`src/rtl/sdr_cmd_decoder.sv`:
```
// Passive SDRAM command-bus decoder: registers the decoded command, tracks per-bank
// open state and tRCD spacing, the refresh interval and the CAS-latency read window,
// and raises sticky protocol-violation flags. Drives nothing onto the bus.
module sdr_cmd_decoder #(
  parameter int unsigned P_BANKS = 4,
  parameter int unsigned P_AW    = 13,
  parameter int unsigned P_TRCD  = 3,
  parameter int unsigned P_BL    = 1
) (
  input  logic               sdram_clk,
  input  logic               reset_n,
  input  logic               sdr_cke,
  input  logic               sdr_cs_n,
  input  logic               sdr_ras_n,
  input  logic               sdr_cas_n,
  input  logic               sdr_we_n,
  input  logic [1:0]         sdr_ba,
  input  logic [P_AW-1:0]    sdr_addr,
  input  logic [2:0]         cfg_sdr_cas,
  input  logic [11:0]        cfg_sdr_rfsh,
  input  logic               err_clr,
  output logic [3:0]         cmd_o,
  output logic [1:0]         cmd_bank_o,
  output logic [P_BANKS-1:0] bank_open_o,
  output logic               rd_data_valid,
  output logic [15:0]        rfsh_cnt_o,
  output logic [4:0]         err_o
);

  localparam int unsigned     LP_TW        = (P_TRCD > 2) ? $clog2(P_TRCD) : 1;
  localparam logic [LP_TW-1:0] LP_TRCD_LOAD = LP_TW'(P_TRCD - 1);
  // Burst window pattern; windows reaching past the 8-bit register are clipped.
  localparam logic [7:0]      LP_BL_MASK   = 8'((16'd1 << P_BL) - 16'd1);

  typedef enum logic [3:0] {
    CmdDesel = 4'd0,
    CmdNop   = 4'd1,
    CmdAct   = 4'd2,
    CmdRead  = 4'd3,
    CmdWrite = 4'd4,
    CmdPre   = 4'd5,
    CmdRef   = 4'd6,
    CmdMrs   = 4'd7,
    CmdBst   = 4'd8
  } cmd_e;

  cmd_e               w_cmd;
  cmd_e               r_cmd;
  logic [1:0]         r_bank;
  logic [P_BANKS-1:0] r_open;
  logic [P_BANKS-1:0] w_open_nxt;
  logic [LP_TW-1:0]   r_trcd     [P_BANKS];
  logic [LP_TW-1:0]   w_trcd_nxt [P_BANKS];
  logic [4:0]         r_err;
  logic [4:0]         w_err_set;
  logic [4:0]         w_err_nxt;
  logic [11:0]        r_rint;
  logic [11:0]        w_rint_nxt;
  logic [15:0]        r_rcnt;
  logic [15:0]        w_rcnt_nxt;
  logic [7:0]         r_sh;
  logic [7:0]         w_sh_nxt;
  logic [2:0]         w_cas_eff;
  logic               w_a10;

  assign w_a10         = sdr_addr[10];
  assign cmd_o         = r_cmd;
  assign cmd_bank_o    = r_bank;
  assign bank_open_o   = r_open;
  assign rd_data_valid = r_sh[0];
  assign rfsh_cnt_o    = r_rcnt;
  assign err_o         = r_err;

  // Decode the sampled bus pins into a command code; cke low masks everything to NOP.
  always_comb begin
    w_cmd = CmdNop;
    if (!sdr_cke) begin
      w_cmd = CmdNop;
    end else if (sdr_cs_n) begin
      w_cmd = CmdDesel;
    end else begin
      case ({sdr_ras_n, sdr_cas_n, sdr_we_n})
        3'b111:  w_cmd = CmdNop;
        3'b011:  w_cmd = CmdAct;
        3'b101:  w_cmd = CmdRead;
        3'b100:  w_cmd = CmdWrite;
        3'b010:  w_cmd = CmdPre;
        3'b001:  w_cmd = CmdRef;
        3'b000:  w_cmd = CmdMrs;
        default: w_cmd = CmdBst;
      endcase
    end
  end

  // Next bank state, tRCD counters and the protocol violations raised this cycle.
  always_comb begin
    w_open_nxt = r_open;
    w_err_set  = '0;
    for (int b = 0; b < P_BANKS; b++) begin
      w_trcd_nxt[b] = (r_trcd[b] != '0) ? r_trcd[b] - LP_TW'(1) : '0;
    end
    case (w_cmd)
      CmdAct: begin
        w_err_set[0]       = r_open[sdr_ba];
        w_open_nxt[sdr_ba] = 1'b1;
        w_trcd_nxt[sdr_ba] = LP_TRCD_LOAD;
      end
      CmdRead, CmdWrite: begin
        w_err_set[1] = ~r_open[sdr_ba];
        w_err_set[2] = (r_trcd[sdr_ba] != '0);
        if (w_a10) begin
          w_open_nxt[sdr_ba] = 1'b0;
        end
      end
      CmdPre: begin
        if (w_a10) begin
          w_open_nxt = '0;
        end else begin
          w_open_nxt[sdr_ba] = 1'b0;
        end
      end
      CmdRef: begin
        w_err_set[3] = |r_open;
      end
      default: ;
    endcase
    // A REF landing exactly on the limit still counts as on time.
    if ((cfg_sdr_rfsh != 12'd0) && (r_rint == cfg_sdr_rfsh) && (w_cmd != CmdRef)) begin
      w_err_set[4] = 1'b1;
    end
    // A violation in the clearing cycle survives the clear.
    w_err_nxt = (err_clr ? 5'd0 : r_err) | w_err_set;
  end

  // Next refresh interval / REF count and read-window shift register.
  always_comb begin
    w_cas_eff  = (cfg_sdr_cas == 3'd0) ? 3'd1 : cfg_sdr_cas;
    w_rint_nxt = (r_rint == 12'hFFF) ? r_rint : r_rint + 12'd1;
    w_rcnt_nxt = r_rcnt;
    if (w_cmd == CmdRef) begin
      w_rint_nxt = '0;
      w_rcnt_nxt = r_rcnt + 16'd1;
    end
    // Bit 0 is the current cycle; bit n becomes valid n edges from now.
    w_sh_nxt = {1'b0, r_sh[7:1]};
    if (w_cmd == CmdRead) begin
      w_sh_nxt = w_sh_nxt | (LP_BL_MASK << w_cas_eff);
    end else if (w_cmd == CmdBst) begin
      w_sh_nxt = '0;
    end
  end

  // Register the decoded command and its bank.
  always_ff @(posedge sdram_clk or negedge reset_n) begin
    if (!reset_n) begin
      r_cmd  <= CmdNop;
      r_bank <= '0;
    end else begin
      r_cmd  <= w_cmd;
      r_bank <= sdr_ba;
    end
  end

  // Bank open state, tRCD counters and sticky error flags.
  always_ff @(posedge sdram_clk or negedge reset_n) begin
    if (!reset_n) begin
      r_open <= '0;
      r_err  <= '0;
      for (int b = 0; b < P_BANKS; b++) begin
        r_trcd[b] <= '0;
      end
    end else begin
      r_open <= w_open_nxt;
      r_err  <= w_err_nxt;
      for (int b = 0; b < P_BANKS; b++) begin
        r_trcd[b] <= w_trcd_nxt[b];
      end
    end
  end

  // Refresh interval, REF count and read-window state.
  always_ff @(posedge sdram_clk or negedge reset_n) begin
    if (!reset_n) begin
      r_rint <= '0;
      r_rcnt <= '0;
      r_sh   <= '0;
    end else begin
      r_rint <= w_rint_nxt;
      r_rcnt <= w_rcnt_nxt;
      r_sh   <= w_sh_nxt;
    end
  end

endmodule
```
`config.mk`:
```
export PLATFORM = asap7
export DESIGN_NAME = sdr_cmd_decoder
export DESIGN_NICKNAME = d
export VERILOG_FILES = /design/src/rtl/sdr_cmd_decoder.sv
export SDC_FILE = /design/constraint.sdc
export NUM_CORES = 1
export LEC_CHECK = 0
export ABC_CLOCK_PERIOD_IN_PS = 450
export BUFFER_PORTS_ARGS = -buffer_cell BUFx2_ASAP7_75t_R
export CORE_ASPECT_RATIO = 1.25
export CORE_MARGIN = 2
export CORE_UTILIZATION = 30
export CORNER = WC
export DETAILED_ROUTE_END_ITERATION = 8
export RECOVER_POWER = 100
export SYNTH_ARGS = -nofsm -noshare
export SYNTH_HDL_FRONTEND = slang
export SYNTH_SLANG_ARGS = --single-unit
```
`constraint.sdc`:
```
# times in ps, capacitances in fF
create_clock -name sdram_clk -period 450 [get_ports sdram_clk]
set_clock_uncertainty 15 [all_clocks]
set_input_delay 67.5 -clock sdram_clk [delete_from_list [all_inputs] [get_ports sdram_clk]]
set_output_delay 67.5 -clock sdram_clk [all_outputs]
set_load 5 [all_outputs]
```
# Word level (Yosys, flattened, before mapping)

Cells that the tools add are included.
Widths: inputs -> output; s select.

Output and inout bits: 32
Input bits: 38
Register bits: 59

Shift-type cells: 1
Multiplexer cells: 30
$lt $le $gt $ge: 4
Add/sub/neg operators: 6
Bitwise operators: 10
Equality and inequality tests: 17
Reduce and logical (&&, ||, !) cells: 16

Operators with widths:

| kind                  | number |
|---|---|
| $pmux 4 s7            | 1 |
| $mux 12               | 2 |
| $add 16x1->16 const B | 1 |
| $mux 2                | 8 |
| $mux 4                | 4 |
| $mux 8                | 2 |
| $add 12x1->12 const B | 1 |
| $eq 12x12->1          | 1 |
| $eq 12x12->1 const B  | 1 |
| $eq 4x3->1 const B    | 3 |
| $pmux 4 s3            | 1 |
| $reduce_bool 12->1    | 1 |
| $reduce_bool 2->1     | 5 |
| $eq 3x3->1 const B    | 3 |
| $and 4x4->4           | 2 |
| $eq 4x2->1 const B    | 2 |
| $not 4->4             | 2 |
| $or 4x4->4            | 2 |
| $or 7x8->8            | 1 |
| $shl 1x3->8 const A   | 1 |
| $sub 2x1->2 const B   | 4 |
| $mux 7                | 1 |
| $eq 3x2->1 const B    | 2 |
| $logic_not 3->1       | 2 |
| other kinds (24)      | 31 |

# Longest topological paths before layout

Gate-level depths: netlist (run 1).

Depth after elaboration: 8
Depth in mapped cells: 8
Mapped depth without buffers: 5

# Worst setup path after synthesis (run 1)

OpenSTA, ideal clock, no wires.

Path type: register to register
Start point: register r_rint[11]
End point: register r_rint[10]
Clock period less this slack: 455.7 ps
Arrival: 429.5 ps
Stages on the path, launching flop included: 9
Required time: 423.8 ps
Buffers on the path: 3
Path slack: -5.7 ps
Setup time: 11.2 ps
Cells stage by stage: DFFASRHQNx1 > BUFx2 > OR4x1 > OA211x2 > BUFx2 > AND3x1 > AO21x1 > OA211x2 > BUFx2

Longest elaborated chain between the ends: 2

Ends and longest elaborated chain:

| what                        | RTL line | text |
|---|---|---|
| from (decl)                 | 57       | `logic [11:0] r_rint;` |
| from (signal assigned)      | 188      | `r_rint <= w_rint_nxt;` |
| $eq 12x12->1                | 138      | `w_rint_nxt = (r_rint == 12'hFFF) ? r_rint : r_rint + 12'd1;` |
| $ne 2x1->1 (no source line) | -        |  |

Every way passes these cells.
A chain may end at the register's enable or synchronous reset.

# Final worst setup path (run 1)

Start point: register r_rcnt[3] (netlist: rfsh_cnt_o[3])
End point: register r_rcnt[15] (netlist: rfsh_cnt_o[15])

Longest elaborated chain between the ends: 1

Ends and longest elaborated chain:

| what                   | RTL line | text |
|---|---|---|
| from (decl)            | 59       | `logic [15:0] r_rcnt;` |
| from (signal assigned) | 189      | `r_rcnt <= w_rcnt_nxt;` |
| $add 16x1->16          | 142      | `w_rcnt_nxt = r_rcnt + 16'd1;` |

Every way passes these cells.

==> results of run 1 <==
-- cells by family after synthesis --
kind of cell	share of synthesized area, %
buf+inv	9.37
flops	50.4
fa+ha+maj	0.592
other cells	0.0986
compound gates	11.5
xor+xnor	11.3
simple gates	16.8
-- registers in the layout (all words and copies together) (netlist names) --
name	count
rfsh_cnt_o	16
r_rint	12
r_sh	8
r_trcd	8
err_o	5
bank_open_o	4
cmd_o	4
cmd_bank_o	2
-- cells in the mapped netlist, drive strengths merged, types with 7 or more instances --
library cell	number
AO21	9
XNOR2	19
OR5	7
AND2	9
INV	64
DFFASRHQN	59
XOR2	12
AND3	11
OR4	9
OAI21	10
NAND2	12
BUF	17
NOR2	11
-- through the flow --
step | setup WS (ps) | total power, mW | hold slack (ps) | instance area (um^2) | setup TNS (ps)
after floorplan | -0.740 | 0.205 | 9.66 | 47.1 | -0.740
after global placement | 5.93 | 0.233 | 62.8 | 54.5 | 0
after detailed placement | 2.66 | 0.234 | 63.2 | 54.5 | 0
after CTS | 25.6 | 0.325 | 2.68 | 56.9 | 0
after global routing | 19.0 | 0.335 | 1.14 | 56.8 | 0
final | 31.2 | 0.320 | 5.35 | 56.8 | 0
-- layout make-up --
| cell class | count | area (um^2) | area share [%] |
|---|---|---|---|
| multi-input cells | 156 | 17.8 | 31.4 |
| repair buffers | 92 | 6.71 | 11.8 |
| inverters | 64 | 2.83 | 4.98 |
| well taps | 98 | 2.86 | 5.03 |
| clock buffers | 11 | 1.20 | 2.11 |
| clock inverters | 5 | 0.437 | 0.770 |
| tie cells | 59 | 2.58 | 4.55 |
| flip-flops and latches | 59 | 22.4 | 39.4 |
-- worst max-delay path by stage --
stage                                         start                          to  slack (ps)  cells past startpoint
after floorplan                            sdr_we_n  rfsh_cnt_o[15]$_DFFE_PN0P_        -0.7                      7
after global placement                      sdr_cke  rfsh_cnt_o[15]$_DFFE_PN0P_           6                      6
after detailed placement                    sdr_cke  rfsh_cnt_o[15]$_DFFE_PN0P_           3                      6
after CTS                 rfsh_cnt_o[3]$_DFFE_PN0P_  rfsh_cnt_o[15]$_DFFE_PN0P_          26                      4
after global routing      rfsh_cnt_o[3]$_DFFE_PN0P_  rfsh_cnt_o[15]$_DFFE_PN0P_          19                      4
final                     rfsh_cnt_o[3]$_DFFE_PN0P_  rfsh_cnt_o[15]$_DFFE_PN0P_          31                      4
-- worst reg2reg max path, stage delays in order, from the launching register on --
cell and delay (ps):
DFFASRHQNx1 105, OR5x1 82, OR5x1 86, OR5x1 84, XNOR2x1 21
-- power by group through the flow --
stage	Sequential, mW	Clock (mW)	Combinational, mW
3_5_place_dp	0.120	0	0.114
3_3_place_gp	0.120	0	0.113
4_1_cts	0.118	0.0920	0.115
5_1_grt	0.119	0.0964	0.120
2_1_floorplan	0.122	0	0.0835
6_report	0.117	0.0892	0.113
-- timing repair --
item / 4_1_cts / 5_1_grt
endpoints found under the setup margin: 0 / 0
endpoints found under the hold margin: 44 / 0
hold buffers: 10 / 0
resized for setup: 0 / 0
-- layer usage --
layer | track usage (%) | share of wire (%) | vias to the layer above
M1 | - | - | 1185
M3 | 8.73 | 49 | 147
M7 | 0 | 0 | -
M2 | 9.11 | 39 | 1682
M6 | 0 | 0 | 0
M4 | 1.91 | 8.6 | 33
M5 | 1.28 | 3.0 | 0
==> metrics.cfg, run 1 <==
[power_and_ir_drop]
p_int_mw = 0.203
p_leak_nw = 548
comb_power_share_pct = 35.4
seqPwrFrac_pct = 36.7
power.share.switching_pct = 36.3
peakVddDrop_mv = 2.88
powerDensity_nw_per_um2 = 5640
clkPwrFrac_pct = 27.9
switching_power_mw = 0.116

[worst_setup_path]
critPathCaptureType = flip-flop
cp_top_family = simple AND/OR/NAND/NOR gates
slowest_stage = DFFASRHQNx1
rr_worst_depth = 4
r2r_start = rfsh_cnt_o[3]$_DFFE_PN0P_
cp-start-kind = flip-flop
slowest_delay_ps = 105
reg2reg_slack_ps = 31
path_class = flip-flop to flip-flop
cp.buffers_inverters = 0
arrival_ps = 468
required_ps = 499
path_cells = OR5x1, OR5x1, OR5x1, XNOR2x1
worstPathMaxFanout = 4
cpMostUsedCell = OR5x1
worstReg2RegEnd = rfsh_cnt_o[15]$_DFFE_PN0P_

[place]
numPortBuffers = 57
dp.cells = 518
place_hpwl_um = 726
gp_congestion = 0.508

[layout]
final_nets = 479
insertedDiodeCount = 0
final_common_cell = BUFx2
fillers = 738
layoutNonFillerInstCount = 544
drive_above_1_share_pct = 37.0
syn_to_final_growth_pct = 28.0
utilization_pct = 39.7
layout_common_cells = BUFx2, INVx1, DFFASRHQNx1, TIEHIx1, XNOR2x2

[detailed_routing]
routed-via-count = 3047
drtPass1Iterations = 2
ant_nets = 0
viasPerCell = 5.60
drc = 0
wl_um = 902
wl_m4_um = 78
wl_per_cell_um = 1.66
drt-initial-drc-count = 103
wl_m2_um = 352
m3_length_um = 444

[synthesis]
netlist_area_um2 = 44.4
ys.flop_type = DFFASRHQNx1
yosys.cell_types.count = 32
syn_area_per_cell_um2 = 0.149
ys_async_sr_fraction_pct = 100
synth_top_cell_by_area = DFFASRHQNx1
ys_seq_area_share_pct = 50.4
synth_top_area_share_pct = 50.4
yosysWarnings = 1
ys_ff_latch = 59
syn-instance-count = 297
synthTopCellsByArea = DFFASRHQNx1, INVx1, XNOR2x2, XOR2x2, OAI21x1

[cts]
clk_pin_slew_worst_paths_ps = 33
cts.sink_count = 59
postCtsSetupRepairBufs = 0
clock-root-buffer = BUFx4
cts_tree = built
numCtsBuffers = 9
clk_path_buf_depth = 2
clock_latency_ps = 89
htreeDepth = 3

[floorplanning]
core_um2 = 143
fp.dieW_um = 14.9
die_area_um2 = 262
io_pins = 70
fp-row-count = 49
start_util_pct = 31.1
die_h_um = 17.6

[global_routing]
overflow = 0
grt_pass1_wl_um = 1480
gr-usage-all-layers_pct = 4.32
grt_pass1_vias = 3058
grt_max_degree = 37

[sta]
relSlewSlack_pct = 19.0
fin_crit_sh_pct = 93.1
worst_pin_slew_ps = 259
finalCriticalPeriod_ps = 419
slew_viol_final = 0
hold_viol_final = 0
fmax_mhz = 2390
setup_violations = 0
rsz0062_at_grt = no

[min_path]
hold_path_class = input port to flip-flop
hold_path_end = cmd_bank_o[1]$_DFF_PN0_
hold_depth = 2
hp-start = sdr_ba[1]

[run_status]
status = finished, final reports clean

[run]
maxCapViolations = 0

(Power assumes the default switching activity.)
==> inputs of run 2 (changes only) <==
Settings changed: ABC_CLOCK_PERIOD_IN_PS 450 to 400.
Clock period 450 ps to 400 ps, I/O delays scaled along.
==> run 2 against run 1 <==
The run now ends with setup timing unresolved. Largest cell class unchanged. Sequential power rose by 13%. Worst hold slack improved by 12 ps. Utilization rose by 1.7 points. Global-route usage rose by 0.051 points. Worst setup slack got worse by 40 ps. Clock-buffer cell count rose by 1. Register-to-register slack got worse by 40 ps. Non-clock buffer count rose by 31. Via count rose by 3.9%. Final area rose by 4.4%. Largest power group is now combinational cells.
==> metrics.cfg, run 2 (synthesized netlist as in run 1, its figures left out) <==
[worst_setup_path]
arrival_ps = 454
r2r_start = rfsh_cnt_o[0]$_DFFE_PN0P_
reg2reg_slack_ps = -9
rr_worst_depth = 4
crit_end = rfsh_cnt_o[15]$_DFFE_PN0P_
required_ps = 445
worstReg2RegEnd = rfsh_cnt_o[15]$_DFFE_PN0P_
startpoint = rfsh_cnt_o[0]$_DFFE_PN0P_
cp-start-kind = flip-flop
critPathCaptureType = flip-flop
path_class = flip-flop to flip-flop
worstPathMaxFanout = 4

[global_routing]
grt_pass1_vias = 3053
overflow = 0
grt_pass1_wl_um = 1500
gr-usage-all-layers_pct = 4.37
grt_max_degree = 28

[detailed_routing]
drt-initial-drc-count = 51
wl_per_cell_um = 1.61
routed-via-count = 3165
wl_um = 926
viasPerCell = 5.50
ant_nets = 0
drtPass1Iterations = 3
drc = 0

[power_and_ir_drop]
peakVddDrop_mv = 3.95
powerDensity_nw_per_um2 = 6490
total_power_mw = 0.384
p_leak_nw = 593

[place]
place_hpwl_um = 731
numPortBuffers = 57
gp_congestion = 0.530
placed_area_um2 = 55.5
pre_cts_ws_ps = -45.8
dp.cells = 531

[floorplanning]
die_area_um2 = 262
io_pins = 70
core_um2 = 143
start_util_pct = 31.1
fp.dieW_um = 14.9
die_h_um = 17.6
fp-row-count = 49

[cts]
clk_pin_slew_worst_paths_ps = 32
clock-root-buffer = BUFx4
numCtsBuffers = 9
cts_tree = built
cts.sink_count = 59
clock_latency_ps = 89
clk_path_buf_depth = 2
htreeDepth = 3

[run]
maxCapViolations = 0

[sta]
setup_violations = 3
fin_setup_tns_ps = -12.7
fmax_mhz = 2450
setup_ws_ps = -8.88
hold_slack_ps = 17.1
worst_pin_slew_ps = 191
finalCriticalPeriod_ps = 409
rsz0062_at_grt = yes
hold_viol_final = 0
fin_crit_sh_pct = 102
relSlewSlack_pct = 40.2
slew_viol_final = 0

[layout]
utilization_pct = 41.5
insertedDiodeCount = 0
drive_above_1_share_pct = 41.3
largest_reg_flops = 16
final_common_cell = BUFx2
syn_to_final_growth_pct = 33.6
layoutNonFillerInstCount = 575
stdcell_area_um2 = 59.3
layout_common_cells = BUFx2, INVx1, DFFASRHQNx1, TIEHIx1, XNOR2x2
final_nets = 510

[min_path]
hold_path_class = input port to flip-flop

[run_status]
status = finished with violations
violations = setup timing

## run 2: changes by cell type in the layout (fill, tap and decap cells not counted), sizes merged
cell / previous run / this run
BUF: 103 / 135
INV: 69 / 68
## run 2: repair_timing
item                                   in CTS  in global routing
pin swaps                                   4                  4
setup buffers                               3                 11
hold buffers                               14                  0
endpoints found under the hold margin      38                  0
setup endpoints to repair                   4                 10
resized for setup                           0                  3
## run 2: worst min path at each step
stage          depth (start not counted)  slack, ps                 end               from
2_1_floorplan                          0          2  cmd_o[0]$_DFF_PN1_            reset_n
3_3_place_gp                           1         63   r_sh[0]$_DFF_PN0_  r_sh[1]$_DFF_PN0_
3_5_place_dp                           1         63   r_sh[0]$_DFF_PN0_  r_sh[1]$_DFF_PN0_
4_1_cts                                4         10  cmd_o[0]$_DFF_PN1_            reset_n
5_1_grt                                4         13  err_o[1]$_DFF_PN0_            err_clr
6_report                               4         17  cmd_o[0]$_DFF_PN1_            sdr_cke
## run 2: metal layers
layer | up-vias | wire length [um] | track usage, %
M3 | 138 | 451 | 8.64
M2 | 1751 | 373 | 9.42
M1 | 1246 | - | -
M4 | 30 | 71 | 1.94
M5 | 0 | 29 | 1.31
M6 | 0 | 0 | 0
M7 | - | 0 | 0
## run 2: power by group
part           internal, mW  total [mW]  switching, mW
logic                0.0771       0.147         0.0693
clock network        0.0530       0.106         0.0526
registers             0.119       0.132         0.0130
## run 2: final cells by class
cell class	instances	area [um^2]
Tie cell	59	2.58
Sequential cell	59	22.4
Fill cell	769	83.6
Multi-Input combinational cell	156	17.9
Clock inverter	4	0.394
Tap cell	98	2.86
Inverter	64	2.83
Timing Repair Buffer	123	9.00
Clock buffer	12	1.37
## run 2: worst max-delay path, stage by stage (launching register included)
cell and delay, ps:
DFFASRHQNx1 97, OR5x1 79, OR5x1 84, OR5x1 84, XNOR2x1 21
==> inputs of run 3 (changes only) <==
Settings changed: CTS_BUF_LIST set to BUFx4_ASAP7_75t_R, SETUP_SLACK_MARGIN set to 40.0, SKIP_CTS_REPAIR_TIMING set to 1.
==> run 3 against run 2 <==
Total power shrank 4.2%. Maximum frequency up 0.20%. Combinational power increased by 3%. Register-to-register slack is essentially flat. Largest cell class unchanged. Clock-buffer cell count shrank 2. Die area did not move. First-iteration DRC count up 88%. The run still ends with setup timing unresolved. Final area increased by 0.74%. Worst hold slack lost 0.79 ps. Critical endpoint unchanged.
==> metrics.cfg, run 3 (synthesized netlist as in run 1, its figures left out) <==
[floorplanning]
fp-row-count = 49
fp.dieW_um = 14.9
die_area_um2 = 262
core_um2 = 143
start_util_pct = 31.1
die_h_um = 17.6
io_pins = 70

[sta]
fin_crit_sh_pct = 102
slew_viol_final = 0
hold_viol_final = 0
setup_ws_ps = -8.07
fmax_mhz = 2450
relSlewSlack_pct = 44.7
setup_violations = 2
rsz0062_at_grt = yes
finalCriticalPeriod_ps = 408
worst_pin_slew_ps = 177

[power_and_ir_drop]
seqPwrFrac_pct = 35.4
peakVddDrop_mv = 2.73
p_int_mw = 0.235
powerDensity_nw_per_um2 = 6170
total_power_mw = 0.368
switching_power_mw = 0.132
comb_power_share_pct = 41.4
p_leak_nw = 617
clkPwrFrac_pct = 23.3
power.share.switching_pct = 35.9

[global_routing]
grt_pass1_wl_um = 1510
grt_max_degree = 27
overflow = 0
grt_pass1_vias = 3010
gr-usage-all-layers_pct = 4.48

[layout]
regArea_um2 = 22.4
utilization_pct = 41.8
layout_common_cells = BUFx2, DFFASRHQNx1, TIEHIx1, INVx1, XNOR2x2
insertedDiodeCount = 0
largest_reg_flops = 16
fillers = 763
layoutNonFillerInstCount = 578
syn_to_final_growth_pct = 34.5
final_nets = 515
final_common_cell = BUFx2
multi_input_area_um2 = 17.9
drive_above_1_share_pct = 42.9

[worst_setup_path]
critPathCaptureType = flip-flop
worstPathMaxFanout = 4
path_class = flip-flop to flip-flop
required_ps = 448
slowest_stage = DFFASRHQNx1
cp-start-kind = flip-flop
path_cells = OR5x1, OR5x1, OR5x1, XNOR2x1
slowest_delay_ps = 97
arrival_ps = 456
cpMostUsedCell = OR5x1

[run_status]
status = finished with violations
violations = setup timing

[min_path]
hold_path_class = input port to async pin

[cts]
clk_path_buf_depth = 2
htreeDepth = 3
clock_latency_ps = 89
clock-root-buffer = BUFx4
cts_tree = built
cts.sink_count = 59
clk_pin_slew_worst_paths_ps = 30
numCtsBuffers = 9

[detailed_routing]
wl_um = 968
ant_nets = 0
routed-via-count = 3184
drt-initial-drc-count = 96
drtPass1Iterations = 4
viasPerCell = 5.51
wl_per_cell_um = 1.67
drc = 0

[place]
dp.cells = 531
place_hpwl_um = 750
gp_congestion = 0.540
numPortBuffers = 57

[run]
maxCapViolations = 0

[run 3: cell types whose count changed in the layout (fill, tap and decap cells not counted), moves of 3 or more]
cell	before	now
BUFx2	122	115
INVx1	63	57
INVx3	1	4
BUFx6f	0	4
INVx2	0	6
BUFx3	2	8
[run 3: final timing paths]
path / endpoint / startpoint / slack [ps] / cells past startpoint
max: rfsh_cnt_o[15]$_DFFE_PN0P_ / rfsh_cnt_o[4]$_DFFE_PN0P_ / -8 / 4
max reg2reg: rfsh_cnt_o[15]$_DFFE_PN0P_ / rfsh_cnt_o[4]$_DFFE_PN0P_ / -8 / 4
min: cmd_o[0]$_DFF_PN1_ / reset_n / 16 / 4
max in group asynchronous: rfsh_cnt_o[4]$_DFFE_PN0P_ / reset_n / 224 / 5
min in group sdram_clk: err_o[1]$_DFF_PN0_ / err_clr / 20 / 4
min reg2reg: r_sh[0]$_DFF_PN0_ / r_sh[1]$_DFF_PN0_ / 63 / 1
[run 3: per-stage QoR]
stage	worst slack, ps	cell area [um^2]	setup TNS [ps]	hold WS [ps]
3_3_place_gp	-33.8	55.6	-266	62.4
6_report	-8.07	59.7	-12.3	16.3
3_5_place_dp	-35.1	55.6	-277	63.8
4_1_cts	-15.7	56.9	-34.8	-36.9
2_1_floorplan	-43.0	47.3	-202	2.16
5_1_grt	-18.4	59.7	-73.1	14.9
[run 3: worst max-delay path: cells and delay by family (launching register included)]
kind | cells | cell delay (ps)
and+or+nand+nor | 3 | 249
DFF | 1 | 97
xor gates and xnor gates | 1 | 20
[run 3: power by group through the flow]
stage / Sequential [mW] / Clock [mW] / Combinational (mW)
CTS: 0.131 / 0.0878 / 0.135
global route: 0.131 / 0.0921 / 0.160
detailed placement: 0.134 / 0 / 0.134
floorplan: 0.137 / 0 / 0.0960
finish: 0.130 / 0.0857 / 0.152
global placement: 0.133 / 0 / 0.133
[run 3: cell type report]
type	count	share of cell area (%)
tie cells	59	4.32
flip-flops and latches	59	37.5
inverters	64	4.96
clock inverters	4	0.440
clock buffers	10	1.71
multi-input cells	156	29.9
repair buffers	128	16.4
well taps	98	4.79
[run 3: routing by layer]
metal / wire, um / up-vias / track usage, %
M5: 31 / 0 / 1.45
M1: - / 1253 / -
M7: 0 / - / 0
M2: 367 / 1749 / 8.96
M6: 0 / 0 / 0
M3: 491 / 144 / 9.25
M4: 78 / 38 / 2.15
